$ cat config.mk
export PLATFORM = ihp-sg13g2
export DESIGN_NAME = flag_branch_ctrl_flat
export DESIGN_NICKNAME = d
export VERILOG_FILES = /design/src/rtl/flag_branch_ctrl_if.sv /design/src/rtl/flag_branch_ctrl.sv /design/src/flat_wrapper.sv
export SDC_FILE = /design/constraint.sdc
export NUM_CORES = 1
export LEC_CHECK = 0
export BUFFER_PORTS_ARGS = -buffer_cell sg13g2_buf_1
export CAP_MARGIN = 20
export CORE_MARGIN = 35
export CORE_UTILIZATION = 40
export DETAILED_ROUTE_END_ITERATION = 16
export GPL_TIMING_DRIVEN = 0
export SYNTH_ARGS = -nofsm -noshare
export SYNTH_HDL_FRONTEND = slang
export SYNTH_SLANG_ARGS = --single-unit
$ cat constraint.sdc
create_clock -name clk -period 1.4 [get_ports clk]
set_input_delay 0.21 -clock clk [delete_from_list [all_inputs] [get_ports clk]]
set_output_delay 0.21 -clock clk [all_outputs]
set_load 0.02 [all_outputs]
$ cat src/rtl/flag_branch_ctrl_if.sv
// Pipeline-side bundle for flag_branch_ctrl: EX-stage ALU flag results,
// ID-stage B.cond request, and the resulting flag/branch/hazard outputs.
// master = pipeline driving EX/ID information, slave = flag/branch controller.
interface flag_branch_ctrl_if #(
  parameter int CNT_W = 16
);
  logic             stall;
  logic             ex_set_flags;
  logic             flush_ex;
  logic             alu_negative;
  logic             alu_zero;
  logic             alu_carry_out;
  logic             alu_overflow;
  logic             id_cond_valid;
  logic [3:0]       id_cond;
  logic [3:0]       nzcv;
  logic             branch_taken;
  logic             stall_req;
  logic [CNT_W-1:0] stall_count;

  modport master (
    output stall, ex_set_flags, flush_ex,
    output alu_negative, alu_zero, alu_carry_out, alu_overflow,
    output id_cond_valid, id_cond,
    input  nzcv, branch_taken, stall_req, stall_count
  );

  modport slave (
    input  stall, ex_set_flags, flush_ex,
    input  alu_negative, alu_zero, alu_carry_out, alu_overflow,
    input  id_cond_valid, id_cond,
    output nzcv, branch_taken, stall_req, stall_count
  );
endinterface

$ cat src/rtl/flag_branch_ctrl.sv
// flag_branch_ctrl: architectural NZCV register, B.cond resolution in ID and
// EX->ID flag hazard handling.
// Build option: define FLAG_FWD_EN to forward EX ALU flags straight into the
// ID condition decode; otherwise a hazard costs one IDLE->WAIT stall cycle.
module flag_branch_ctrl #(
  parameter logic [3:0] NZCV_RST = 4'b0000,
  parameter int         CNT_W    = 16
) (
  input  logic              clk,
  input  logic              reset,
  flag_branch_ctrl_if.slave bus
);

  typedef enum logic {
    IDLE = 1'b0,
    WAIT = 1'b1
  } state_t;

  state_t           state_reg;
  state_t           state_next;
  logic [3:0]       nzcv_reg;
  logic [CNT_W-1:0] count_reg;
  logic [CNT_W-1:0] count_next;

  logic [3:0]       alu_flags;
  logic             ex_writes;
  logic             hazard;
  logic             stall_req_int;
  logic [3:0]       eff_flags;
  logic             cond_true;
  logic             flag_n;
  logic             flag_z;
  logic             flag_c;
  logic             flag_v;

  assign alu_flags = {bus.alu_negative, bus.alu_zero, bus.alu_carry_out, bus.alu_overflow};
  assign ex_writes = bus.ex_set_flags & ~bus.flush_ex;
  // AL/NV never read flags, so they cannot be stalled by an in-flight setter.
  assign hazard    = bus.id_cond_valid & ex_writes & (bus.id_cond[3:1] != 3'b111);

  // Architectural flag register: only a live (unflushed) setter updates it.
  always_ff @(posedge clk) begin
    if (reset) begin
      nzcv_reg <= NZCV_RST;
    end else if (ex_writes & ~bus.stall) begin
      nzcv_reg <= alu_flags;
    end
  end

  // Hazard FSM state and stall counter; frozen by the global pipeline stall.
  always_ff @(posedge clk) begin
    if (reset) begin
      state_reg <= IDLE;
      count_reg <= '0;
    end else if (~bus.stall) begin
      state_reg <= state_next;
      count_reg <= count_next;
    end
  end

`ifdef FLAG_FWD_EN
  // Forwarding build: hazards never stall, so the FSM is parked in IDLE.
  always_comb begin
    state_next = IDLE;
    count_next = count_reg;
    if (state_reg == WAIT) begin
      state_next = IDLE;
    end
  end

  // Forwarding build: the hazard picks the EX flags, no stall request.
  always_comb begin
    stall_req_int = 1'b0;
    eff_flags     = hazard ? alu_flags : nzcv_reg;
  end
`else
  // Stall build: a hazard in IDLE costs exactly one WAIT cycle; WAIT never re-stalls.
  always_comb begin
    state_next = state_reg;
    count_next = count_reg;
    case (state_reg)
      IDLE: begin
        if (hazard) begin
          state_next = WAIT;
          if (count_reg != {CNT_W{1'b1}}) begin
            count_next = count_reg + CNT_W'(1);
          end
        end
      end
      WAIT: begin
        state_next = IDLE;
      end
      default: begin
        state_next = IDLE;
      end
    endcase
  end

  // Stall build: request a hold only from IDLE; decode always reads the register.
  always_comb begin
    stall_req_int = (state_reg == IDLE) & hazard & ~reset;
    eff_flags     = nzcv_reg;
  end
`endif

  assign {flag_n, flag_z, flag_c, flag_v} = eff_flags;

  // ARM condition-code evaluation on the effective flags.
  always_comb begin
    cond_true = 1'b0;
    case (bus.id_cond)
      4'b0000: cond_true = flag_z;                          // EQ
      4'b0001: cond_true = ~flag_z;                         // NE
      4'b0010: cond_true = flag_c;                          // HS
      4'b0011: cond_true = ~flag_c;                         // LO
      4'b0100: cond_true = flag_n;                          // MI
      4'b0101: cond_true = ~flag_n;                         // PL
      4'b0110: cond_true = flag_v;                          // VS
      4'b0111: cond_true = ~flag_v;                         // VC
      4'b1000: cond_true = flag_c & ~flag_z;                // HI
      4'b1001: cond_true = ~flag_c | flag_z;                // LS
      4'b1010: cond_true = (flag_n == flag_v);              // GE
      4'b1011: cond_true = (flag_n != flag_v);              // LT
      4'b1100: cond_true = ~flag_z & (flag_n == flag_v);    // GT
      4'b1101: cond_true = flag_z | (flag_n != flag_v);     // LE
      4'b1110: cond_true = 1'b1;                            // AL
      4'b1111: cond_true = 1'b1;                            // NV behaves as AL
      default: cond_true = 1'b0;
    endcase
  end

  assign bus.nzcv         = nzcv_reg;
  assign bus.stall_req    = stall_req_int;
  assign bus.stall_count  = count_reg;
  // A stalled branch is resolved in the following cycle, never while stalling.
  assign bus.branch_taken = ~reset & bus.id_cond_valid & ~stall_req_int & cond_true;

endmodule

$ cat src/flat_wrapper.sv
// flat-port wrapper written by rule: the top's interface ports become plain ports
module flag_branch_ctrl_flat 
#(
  parameter logic [3:0] NZCV_RST = 4'b0000,
  parameter int         CNT_W    = 16
)
  (clk, reset, bus_stall, bus_ex_set_flags, bus_flush_ex, bus_alu_negative, bus_alu_zero, bus_alu_carry_out, bus_alu_overflow, bus_id_cond_valid, bus_id_cond, bus_nzcv, bus_branch_taken, bus_stall_req, bus_stall_count);
  flag_branch_ctrl_if #(.CNT_W(CNT_W)) bus_i ();
  input  logic clk;
  input  logic reset;
  input wire logic [$bits(bus_i.stall)-1:0] bus_stall;
  input wire logic [$bits(bus_i.ex_set_flags)-1:0] bus_ex_set_flags;
  input wire logic [$bits(bus_i.flush_ex)-1:0] bus_flush_ex;
  input wire logic [$bits(bus_i.alu_negative)-1:0] bus_alu_negative;
  input wire logic [$bits(bus_i.alu_zero)-1:0] bus_alu_zero;
  input wire logic [$bits(bus_i.alu_carry_out)-1:0] bus_alu_carry_out;
  input wire logic [$bits(bus_i.alu_overflow)-1:0] bus_alu_overflow;
  input wire logic [$bits(bus_i.id_cond_valid)-1:0] bus_id_cond_valid;
  input wire logic [$bits(bus_i.id_cond)-1:0] bus_id_cond;
  output wire logic [$bits(bus_i.nzcv)-1:0] bus_nzcv;
  output wire logic [$bits(bus_i.branch_taken)-1:0] bus_branch_taken;
  output wire logic [$bits(bus_i.stall_req)-1:0] bus_stall_req;
  output wire logic [$bits(bus_i.stall_count)-1:0] bus_stall_count;
  assign bus_i.stall = bus_stall;
  assign bus_i.ex_set_flags = bus_ex_set_flags;
  assign bus_i.flush_ex = bus_flush_ex;
  assign bus_i.alu_negative = bus_alu_negative;
  assign bus_i.alu_zero = bus_alu_zero;
  assign bus_i.alu_carry_out = bus_alu_carry_out;
  assign bus_i.alu_overflow = bus_alu_overflow;
  assign bus_i.id_cond_valid = bus_id_cond_valid;
  assign bus_i.id_cond = bus_id_cond;
  assign bus_nzcv = bus_i.nzcv;
  assign bus_branch_taken = bus_i.branch_taken;
  assign bus_stall_req = bus_i.stall_req;
  assign bus_stall_count = bus_i.stall_count;
  flag_branch_ctrl #(.NZCV_RST(NZCV_RST), .CNT_W(CNT_W)) u_core (.clk(clk), .reset(reset), .bus(bus_i));
endmodule
---- Word-level counts from Yosys, hierarchy flattened ----
Cells that the tools add are included.
storage, ports and cells
  register bits ........................... 21
  logic and storage cells ................. 51
operators by class
  add/subtract/negate cells ............... 1
  equality and inequality tests ........... 19
  reductions and logical operators ........ 3
  multiplexer cells ....................... 3
  bitwise logic cells ..................... 22
operator list
  kind                                                                    number
  4-bit equality test (second input constant)                             8
  16-bit by 1-bit adder with 16-bit output (second input constant)        1
  4-bit by 3-bit equality test with 1-bit output (second input constant)  4
  16-bit != test (second input constant)                                  1
  1-bit case mux with 15 select lines                                     1
  1-bit AND                                                               11
  1-bit NOT                                                               9
  4-bit by 2-bit equality test with 1-bit output (second input constant)  2
  4-bit by 1-bit equality test with 1-bit output (second input constant)  1
  4-bit logical NOT                                                       1
  4-bit AND reduction                                                     1
  3-bit != test (second input constant)                                   1
  1-bit bitwise OR                                                        2
  1-bit case mux with 2 select lines                                      1
  2-bit OR reduction                                                      1
  1-bit equality test                                                     1
  1-bit 2-to-1 mux                                                        1
  1-bit != test                                                           1

---- Depth between registers and ports, before layout ----
Gate-level depths: netlist (run 1).
  depth after elaboration ................. 9
  mapped depth ............................ 6
  depth with buffers taken out ............ 5

---- Worst setup path after synthesis (run 1) ----
Ideal clock, no wire load.
  path type ............................... register to register
  from .................................... register u_core.count_reg[11] (netlist: u_core.bus.stall_count[11])
  to ...................................... register u_core.count_reg[14] (netlist: u_core.bus.stall_count[14])
  path buffers ............................ 0
  required time ........................... 1.280 ns
  library setup time ...................... 0.120 ns
  clock period less this slack ............ 1.168 ns
  slack ................................... 0.232 ns
  stages on the path, launching flop included .. 6
  arrival time ............................ 1.048 ns
  cell sequence ........................... dfrbpq_1 nand4_1 nor4_2 and2_2 and4_1 nor3_1
on the way
  word-level cells in the longest chain between the ends .. 2
  elaborated cells on any way between the ends .. 3
  classes of those cells .................. add/sub: 1; eq/ne: 1; reduce/logical: 1
ends and longest elaborated chain
  element                                                                                           RTL line                source
  from (decl)                                                                                       flag_branch_ctrl.sv:22  logic [CNT_W-1:0] count_reg;
  from (signal assigned)                                                                            flag_branch_ctrl.sv:57  count_reg <= count_next;
  parallel branches: the longest is 2 deep, another holds 16-bit by 1-bit adder with 16-bit output  --
Parallel ways; which one is timed is not known.
A chain may end at the register's enable or synchronous reset.

---- Worst setup path after layout (run 1) ----
Ends and elaborated chain as after synthesis.

==> impl_results.md, run 1 <==
- Drt initial violations: 55
- DPL Wire Length: 4040 microns
- Pwr Density: 434 nW/um^2
- Clock Latency Late Sink: 190 ps
- Share of layout cells above drive strength 1: 0.0542
- DRT antenna net count: 0
- WP data arrival: 1390 ps
- Setup bufs post-CTS: 0
- Seq/Total Area, Yosys: 0.476
- Total CTS buffers: 5
- CTS tree: built
- Period minus WS final: 1310 ps
- CTS Root Cell: buf_4
- Fin. Hold Viols: 0
- Clock Skew: 2.74 ps
- Max FFs per register: 16
- Max-cap viol count: 0
- Worst-Margin Slew: 335 ps
- Max VDD drop: 0.00257 V
- Die Y: 143 microns
- Final TNS setup: 0 ps
- Slew Limit Headroom: 0.866
- R2R Path Start: u_core.bus.stall_count[11]
- Final global-route overflow total: 0
- LEAKAGE: 151 nW
- WP data required: 1480 ps
- Largest net degree at the start of global routing: 9
- CP Capture Type: flip-flop
- Die area: 20600 sq um
- Max Fclk: 762 MHz
- Chip width: 143 microns
- Vias in the first global route: 1104
- Core Area: 4960 sq um
- Maximum root-to-sink buffer count: 2
- Cell count after synthesis: 138
- Critical-path maximum fanout: 5
- Initial antenna violation count: 0
- Synth Register Bits: 21
- Total GRT Usage: 0.0324
- RePlAce Congestion: 0.510
- Wirelength per Cell: 24.3 microns
- Synth Cell Area: 2160 sq um
- Area growth, synth to finish: 24.4%
- Worst hold start: reset
- Final worst-path cycle share: 0.937
- Layout fillers: 283
- Max-fanout violation count: 0
- Vias: 1139
- ANT cells: 0
- Power Total: 1.16 mW
- Length of the first detailed-routing pass in iterations: 4
- Mean Syn Cell Area: 15.6 sq um
- IO Port Bufs: 34
- Clk sinks: 21
- # Taps: 0
- DRC Markers: 0
- Nets@finish: 216
- Yosys warns: 1
- Crit path kind: reg -> reg
- H-Tree Depth: 2
- Synth unique cells: 25
- Hold Path Class: in -> reg
- Total wire length: 4920 microns
- Clock transition at path regs: 40 ps
- Routed vias/inst: 5.61
- Initial Util: 0.435
- RSZ-0062 raised after global routing: no
- CP Launch Type: flip-flop
- Status: complete, no violations
- Critical Path Source: u_core.bus.stall_count[11]
- Rows: 18
- First-pass GRT wire length: 7140 microns
- Final slew viol count: 0
- # setup viols final: 0
- I/O pin count: 36
==> path summary, 6_finish.rpt <==
check | end | slack (ps) | cells past startpoint
min | u_core.bus.stall_count[14] | 150 | 2
max reg2reg | u_core.bus.stall_count[14] | 90 | 5
max | u_core.bus.stall_count[14] | 90 | 5
min reg2reg | u_core.bus.stall_count[2] | 300 | 2
==> routing by layer <==
layer   part of all wire  global-route usage  wire length [microns]  vias to the layer above
Metal5                 0                   0                      0                        -
Metal3              0.46              0.0545                   2240                       30
Metal4             0.027                   0                    134                        0
Metal1                 -                   -                      -                      611
Metal2              0.52              0.0774                   2550                      498
==> layout by cell type, fill, tap and decap left out, drive strengths merged <==
master,Yosys,routed
a21oi,13,13
a221oi,3,3
and2,5,5
and4,4,4
buf,4,46
dfrbpq,21,21
inv,9,12
mux4,1,1
nand2,11,11
nand2b,2,2
nand3,6,6
nand4,4,4
nor2,15,15
nor2b,2,2
nor3,9,9
nor4,6,6
o21ai,11,11
or2,1,1
or3,1,1
tiehi,1,21
xnor2,8,8
xor2,1,1
==> power breakdown <==
group | internal [mW] | switching (mW) | total (mW)
combinational | 0.0239 | 0.0436 | 0.0675
clock | 0.138 | 0.139 | 0.277
sequential | 0.816 | 0.00358 | 0.819
total | 0.978 | 0.186 | 1.16
==> repair_timing <==
item	4_1_cts	5_1_grt
hold buffers	0	0
endpoints found under the setup margin	0	2
resized for setup	0	3
==> synthesized netlist by cell type (all sizes together) <==
cell | n | area (sq um)
dfrbpq | 21 | 1030
nor2 | 15 | 109
a21oi | 13 | 118
nand2 | 11 | 79.8
o21ai | 11 | 99.8
inv | 9 | 49.0
nor3 | 9 | 81.6
xnor2 | 8 | 116
nand3 | 6 | 54.4
nor4 | 6 | 76.2
and2 | 5 | 47.2
and4 | 4 | 58.1
buf | 4 | 36.3
nand4 | 4 | 43.5
a221oi | 3 | 43.5
nand2b | 2 | 18.1
nor2b | 2 | 18.1
mux4 | 1 | 38.1
or2 | 1 | 9.07
or3 | 1 | 12.7
tiehi | 1 | 7.26
xor2 | 1 | 14.5
==> critical path: stages, from the launching register on <==
cell	delay (ps)
dfrbpq_1	230
nand4_1	330
nor4_2	260
and2_2	180
and4_1	170
nor3_1	40
==> kinds of logic (layout without fill, tap and decap cells) <==
group	Yosys count	count (layout)	synth area share
and+or+nand+nor	66	66	0.282
AOI/OAI and AO/OA	27	27	0.121
DFF	21	21	0.476
buffers and inverters	13	58	0.0395
xor gates and xnor gates	9	9	0.0605
other	1	21	0.00336
muxes	1	1	0.0176
==> final cells by class <==
| type | instances | area, sq um | area share |
|---|---|---|---|
| multi-input cells | 103 | 1060 | 0.395 |
| clock buffers | 5 | 72.6 | 0.0270 |
| inverters | 9 | 50.8 | 0.0189 |
| repair buffers | 37 | 269 | 0.100 |
| clock inverters | 3 | 16.3 | 0.00608 |
| tie cells | 21 | 152 | 0.0568 |
| flip-flops and latches | 21 | 1030 | 0.383 |
| plain buffers | 4 | 36.3 | 0.0135 |
==> per-stage QoR <==
step                      hold WS (ps)  setup slack [ps]  instances  utilization  area, sq um
final                              154              87.6        203        0.541         2690
after floorplan                    283               232        158            -         2300
after global routing               140              6.27        203        0.541         2690
after global placement             292               164        192        0.514         2550
after CTS                          147              65.7        203        0.536         2660
after detailed placement           293              68.0        195        0.518         2570
Power figures use the tool's default switching activity.
==> run 2: changes to the inputs <==
SETUP_SLACK_MARGIN = 0.5   (was not set)
==> run 2 against run 1 <==
Compared with the run above: wire length is 22% higher; total power grew 3.0%; clock skew rose by 1.6 ps; worst setup slack gained 91 ps; global-route usage is 0.46 points higher; critical path depth down 1; core utilization up 12 points; sequential power is essentially flat; final cell count is 16% higher; combinational power up 34%; critical endpoint is now bus_branch_taken; largest power group unchanged.
==> impl_results.md, run 2 (synthesis gave the netlist of run 1 again) <==
- CP Launch Type: flip-flop
- Max-cap viol count: 0 (unchanged)
- Worst path top cell family by delay: flip-flops
- Slew Limit Headroom: 0.929 (+0.0622)
- Max FFs per register: 16 (unchanged)
- Area growth, synth to finish: 51.3%
- Commonest non-fill, non-tap cell in the layout: buf_1
- Vias: 1287 (+13%)
- DP Worst Slack: 68.9 ps (+0.925 ps)
- Sw power: 201 uW (+7.6%)
- Power Total: 1.20 mW (+3.0%)
- Sw Ratio: 0.167 (+0.00722)
- Clock transition at path regs: 40 ps (about the same)
- Crit path kind: reg -> out
- Comb power frac: 0.075 (+0.017)
- IO Port Bufs: 34 (unchanged)
- RePlAce Congestion: 0.510 (about the same)
- Wirelength per Cell: 25.6 microns (+5.4%)
- # Taps: 0 (unchanged)
- Largest net degree at the start of global routing: 9 (unchanged)
- Maximum root-to-sink buffer count: 2 (unchanged)
- Clock share of power: 0.239 (about the same)
- Routed vias/inst: 5.48 (-2.4%)
- Worst Path Buf+Inv: 1 (+1)
- Clk sinks: 21 (unchanged)
- Fin. Hold Viols: 0 (unchanged)
- Clock Latency Late Sink: 190 ps (about the same)
- Final worst-path cycle share: 0.872 (-0.0653)
- LEAKAGE: 118 nW (-22%)
- DRC Markers: 0 (unchanged)
- Total GRT Usage: 0.0370 (+0.00461)
- Critical-path maximum fanout: 6 (+1)
- Most frequent cells in the layout: 51 x buf_1, 21 x tiehi, 17 x dfrbpq_2, 12 x nor2_1
- Seq pwr share: 0.685 (-0.019)
- RSZ-0062 raised after global routing: yes
- Crit-path cells: mux4_1 -> xnor2_1 -> a221oi_1 -> buf_2
- DPL Wire Length: 4190 microns (+3.9%)
- Final TNS setup: 0 ps (unchanged)
- Nets@finish: 248 (+15%)
- Drt initial violations: 75 (+36%)
- Clock Skew: 4.35 ps (+1.61 ps)
- I/O pin count: 36 (unchanged)
- WP data required: 1190 ps (-290 ps)
- Initial Util: 0.435 (unchanged)
- Share of layout cells above drive strength 1: 0.294 (+0.239)
- Total CTS buffers: 5 (unchanged)
- Rows: 18 (unchanged)
- Internal power: 998 uW (+2.1%)
- Final slew viol count: 0 (unchanged)
- Hold Path Class: in -> reg
- Die Y: 143 microns (unchanged)
- Core Area: 4960 sq um (unchanged)
- Chip width: 143 microns (unchanged)
- Worst setup slack after layout: 179 ps (+91.4 ps)
- Max Fclk: 819 MHz (+7.5%)
- Critical-path top delay cell: dfrbpq_2
- First-pass GRT wire length: 8220 microns (+15%)
- CTS tree: built
- ANT cells: 0 (unchanged)
- DRT antenna net count: 0 (unchanged)
- Worst-Margin Slew: 179 ps (-156 ps)
- Total wire length: 6010 microns (+22%)
- Vias in the first global route: 1246 (+13%)
- # setup viols final: 0 (unchanged)
- Critical path's largest stage delay: 210 ps (-120 ps)
- Period minus WS final: 1220 ps (-91.4 ps)
- CTS Root Cell: buf_4
- Final global-route overflow total: 0 (unchanged)
- Max-fanout violation count: 0 (unchanged)
- Initial antenna violation count: 0 (unchanged)
- Status: complete, no violations
- WP data arrival: 1010 ps (-380 ps)
- Pwr Density: 367 nW/um^2 (-15%)
- Max VDD drop: 0.00332 V (+29%)
- CP Capture Type: primary output
- Length of the first detailed-routing pass in iterations: 4 (unchanged)
- H-Tree Depth: 2 (unchanged)
- Die area: 20600 sq um (unchanged)
==> run 2: cell type report <==
| type | count | area (sq um) |
|---|---|---|
| plain buffers | 4 | 39.9 |
| clock buffers | 5 | 72.6 |
| clock inverters | 3 | 16.3 |
| fillers | 281 | 1700 |
| inverters | 9 | 54.4 |
| multi-input cells | 103 | 1180 |
| flip-flops and latches | 21 | 1060 |
| tie cells | 21 | 152 |
| repair buffers | 69 | 688 |
==> run 2: path summary, 6_finish.rpt <==
| kind | from | endpoint | slack, ps | cells past startpoint |
|---|---|---|---|---|
| worst max-delay path | u_core.bus.nzcv[2] | bus_branch_taken | 180 | 4 |
| worst min-delay path | reset | u_core.bus.stall_count[14] | 150 | 2 |
| worst max register to register | u_core.bus.stall_count[9] | u_core.bus.stall_count[10] | 290 | 9 |
| worst min register to register | u_core.state_reg | u_core.state_reg | 320 | 2 |
==> run 2: worst reg2reg max path: stages (launching register included) <==
cell and delay (ps):
dfrbpq_2 210, nand4_1 120, buf_4 110, buf_8 70, buf_8 70, o21ai_1 120, buf_2 110, nor4_2 40
xnor2_1 90, nor2_1 60
==> run 2: stage by stage <==
step | std cells | cell area, sq um | hold slack [ps] | utilization
detailed placement | 195 | 2630 | 285 | 0.530
global placement | 192 | 2610 | 282 | 0.526
finish | 235 | 3270 | 152 | 0.658
global route | 235 | 3270 | 134 | 0.658
CTS | 225 | 3100 | 142 | 0.624
floorplan | 158 | 2360 | 283 | -
==> run 2: layer usage <==
layer   routed length [microns]  global-route usage  vias up
Metal5                        0                   0        -
Metal2                     3420              0.0918      579
Metal3                     2450              0.0596       27
Metal4                      134                   0        0
Metal1                        -                   -      681
==> run 2: repair_timing <==
item | in CTS | in global routing
setup buffers | 22 | 10
pin swaps | 21 | 19
hold buffers | 0 | 0
resized for setup | 33 | 18
endpoints found under the setup margin | 18 | 21
==> run 2: power by group through the flow <==
stage	sequential, mW	combinational (mW)	clock, mW
final	0.822	0.0902	0.287
after global routing	0.821	0.0979	0.323
after CTS	0.822	0.0863	0.292
after detailed placement	0.833	0.0669	0
after global placement	0.832	0.0629	0
after floorplan	0.835	0.0370	0
==> run 3: changes to the inputs <==
ABC_AREA = 1   (was not set)
CORE_ASPECT_RATIO = 1.5   (was not set)
==> run 3 against run 2 <==
Compared with the run above: final cell count increased by 10%; cell area decreased by 0.78%; highest routed layer unchanged; synthesized cell count increased by 20%; hold slack gained 67 ps; wire length is 5.1% lower; clock skew about the same; the flow now finishes with violations (negative setup slack).
==> impl_results.md, run 3 <==
- Initial Util: 0.429 (-0.00589)
- Maximum root-to-sink buffer count: 2 (unchanged)
- Count leader, synth: nand2_1
- Worst r2r path cells: 14 (+5)
- Worst Path Buf+Inv: 4 (+3)
- Fin. Hold Viols: 0 (unchanged)
- Xor/xnor cell area share of the yosys netlist: 0.0628 (+0.00234)
- Area growth, synth to finish: 40.3%
- Clock Skew: 4.67 ps (+0.313 ps)
- Chip width: 132 microns (-8.0%)
- Post-Place Cells: 225 (+15%)
- Mean Syn Cell Area: 13.9 sq um (-11%)
- Most used DFF post-synth: dfrbpq_1
- Routed vias/inst: 5.02 (-8.3%)
- IO Port Bufs: 35 (+2.9%)
- Hold endpoint: u_core.bus.nzcv[1]
- R2R Path Start: u_core.bus.stall_count[1]
- LEAKAGE: 144 nW (+22%)
- CP Launch Type: flip-flop
- Total GRT Usage: 0.0356 (-0.00136)
- Wirelength per Cell: 22.0 microns (-14%)
- Commonest non-fill, non-tap cell in the layout: buf_1
- Drt initial violations: 58 (-23%)
- Max Fclk: 624 MHz (-24%)
- Max-cap viol count: 0 (unchanged)
- Worst hold start: bus_alu_carry_out
- Period minus WS final: 1600 ps (+381 ps)
- Nets@finish: 272 (+9.7%)
- Critical-path top delay cell: dfrbpq_2
- Largest area contributor in the netlist: dfrbpq_1
- Max-fanout violation count: 0 (unchanged)
- DRC Markers: 0 (unchanged)
- Synth Cell Area: 2310 sq um (+7.0%)
- Flip-flop and latch area: 1040 sq um (-1.7%)
- Hold_buf cts: 0 (unchanged)
- Hold Path Depth: 3 (+1)
- Most frequent cells in the layout: 57 x buf_1, 21 x inv_1, 21 x tiehi, 19 x a21oi_1, 17 x nand3_1
- I/O pin count: 36 (unchanged)
- # setup viols final: 16 (+16)
- Synth unique cells: 24 (-4.0%)
- Compound-Gate Fraction of Synth Area: 0.124 (+0.00309)
- RR Endpoint: u_core.bus.stall_count[7]
- Share of layout cells above drive strength 1: 0.232 (-0.0620)
- Clk sinks: 21 (unchanged)
- FF-to-FF setup slack: -200 ps (-490 ps)
- Core Area: 5380 sq um (+8.4%)
- First-pass GRT wire length: 8430 microns (+2.5%)
- Worst path top cell family by delay: simple AND/OR/NAND/NOR gates
- Worst setup slack after layout: -202 ps (-381 ps)
- RePlAce Congestion: 0.521 (+2.1%)
- Critical path's largest stage delay: 200 ps (about the same)
- WP data required: 1470 ps (+280 ps)
- Largest cells by area after synthesis: dfrbpq_1 45%, a21oi_1 9.0%, nand2_1 8.2%
- Clock Latency Late Sink: 190 ps (about the same)
- Yosys warns: 1 (unchanged)
- Total wire length: 5710 microns (-5.1%)
- Fraction of the mapped netlist area in simple logic gates: 0.275 (-0.00657)
- Mux cell area share after synthesis: 0 (-0.0176)
- CTS tree: built
- Critical-path maximum fanout: 8 (+2)
- CP Capture Type: flip-flop
- Final slew viol count: 0 (unchanged)
- Status: finished with violations
- Clock transition at path regs: 50 ps (about the same)
- Post-synth top cells: 26 x nand2_1, 23 x a21oi_1, 23 x inv_1
- WP data arrival: 1670 ps (+660 ps)
- Main combinational cell family by area after synthesis: simple AND/OR/NAND/NOR gates
- Layout fillers: 321 (+14%)
- Worst-Margin Slew: 229 ps (+50.4 ps)
- RSZ-0062 raised after global routing: yes
- Slew Limit Headroom: 0.909 (-0.0201)
- Rows: 23 (+5)
- Cell count after synthesis: 166 (+20%)
- Synth top area share: 0.445 (-0.0311)
- Length of the first detailed-routing pass in iterations: 4 (unchanged)
- Largest net degree at the start of global routing: 9 (unchanged)
- Initial antenna violation count: 0 (unchanged)
- Pwr Density: 371 nW/um^2 (+1.0%)
- DP Worst Slack: -430 ps (-499 ps)
- Synth Register Bits: 21 (unchanged)
- Max VDD drop: 0.00417 V (+26%)
- # Taps: 0 (unchanged)
- Hold Path Class: in -> reg
- Total CTS buffers: 5 (unchanged)
- Vias: 1301 (+1.1%)
- Seq/Total Area, Yosys: 0.445 (-0.0311)
- Final worst-path cycle share: 1.14 (+0.272)
- Multi-input gate area: 1160 sq um (-1.5%)
- Crit-path cells: nand2_2 -> nor3_2 -> nand4_1 -> buf_2 -> nor3_2 -> nand3_1 -> nor3_2 -> nand3_1 -> buf_4 -> buf_8 -> buf_16 -> nand3_1 -> nand2_1 -> nor2_1
- Die Y: 163 microns (+14%)
- DPL Wire Length: 4280 microns (+2.0%)
- DRT antenna net count: 0 (unchanged)
- Failing checks: negative setup slack
- Crit path kind: reg -> reg
- Layout Cells excl Fill: 259 (+10%)
- H-Tree Depth: 2 (unchanged)
- Final global-route overflow total: 0 (unchanged)
- CTS Root Cell: buf_4
- Vias in the first global route: 1324 (+6.3%)
- Max FFs per register: 16 (unchanged)
- Die area: 21500 sq um (+4.6%)
- ANT cells: 0 (unchanged)
==> run 3: cell count changes after synthesis, moves of 5 or more <==
cell and change:
a21oi_1 +10, inv_1 +14, nand3_1 +11, nand2_1 +15, o21ai_1 -5
==> run 3: metrics by stage <==
step | hold slack, ps | setup TNS, ps | cell area, sq um | power [mW] | util
6_report | 219 | -2370 | 3240 | 1.20 | 0.602
5_1_grt | 204 | -3860 | 3240 | 1.25 | 0.602
4_1_cts | 212 | -2060 | 3090 | 1.21 | 0.574
3_5_place_dp | 289 | -5170 | 2750 | 0.921 | 0.512
3_3_place_gp | 289 | -4350 | 2730 | 0.918 | 0.506
2_1_floorplan | 277 | -939 | 2470 | 0.889 | -
==> run 3: layout make-up <==
cell class              instances  share of cell area
multi-input cells             114               0.359
flip-flops and latches         21               0.321
repair buffers                 65               0.178
tie cells                      21              0.0470
inverters                      24              0.0437
plain buffers                   6              0.0230
clock buffers                   5              0.0224
clock inverters                 3             0.00504
==> run 3: worst max-delay path by stage <==
stage,endpoint,cells after the start,start,slack (ps)
finish,u_core.bus.stall_count[7],14,u_core.bus.stall_count[1],-200
global route,u_core.bus.stall_count[7],14,u_core.bus.stall_count[1],-300
CTS,u_core.bus.stall_count[9],14,u_core.bus.stall_count[0],-170
detailed placement,u_core.bus.stall_count[7],13,u_core.bus.stall_count[0],-430
global placement,u_core.bus.stall_count[2],10,u_core.bus.stall_count[0],-340
floorplan,u_core.bus.stall_count[7],12,u_core.bus.stall_count[1],-100
==> run 3: kinds of logic (layout without fill, tap and decap cells) <==
group                     count (synthesis)  after routing
and+or+nand+nor                          73             73
xor gates and xnor gates                 10             10
DFF                                      21             21
other                                     1             21
AOI/OAI and AO/OA                        31             31
buffers and inverters                    30            103
==> run 3: what timing repair did <==
item                                    CTS  global route
resized for setup                        18            23
setup buffers                            18             8
endpoints found under the setup margin   19            20
pin swaps                                21            17
==> run 3: power breakdown <==
group / internal [mW] / switching (mW)
Sequential: 0.822 / 0.00384
Clock: 0.138 / 0.141
Combinational: 0.0359 / 0.0608
==> run 3: per-layer routing <==
| layer | global-route usage | wire, microns | part of all wire | vias up |
|---|---|---|---|---|
| Metal1 | - | - | - | 719 |
| Metal2 | 0.0890 | 3110 | 0.55 | 560 |
| Metal3 | 0.0571 | 2460 | 0.43 | 22 |
| Metal4 | 0 | 130 | 0.023 | 0 |
| Metal5 | 0 | 0 | 0 | - |
==> run 3: worst min-delay path: stages <==
cell	delay, ps
buf_1	50
o21ai_1	80
a21oi_1	30
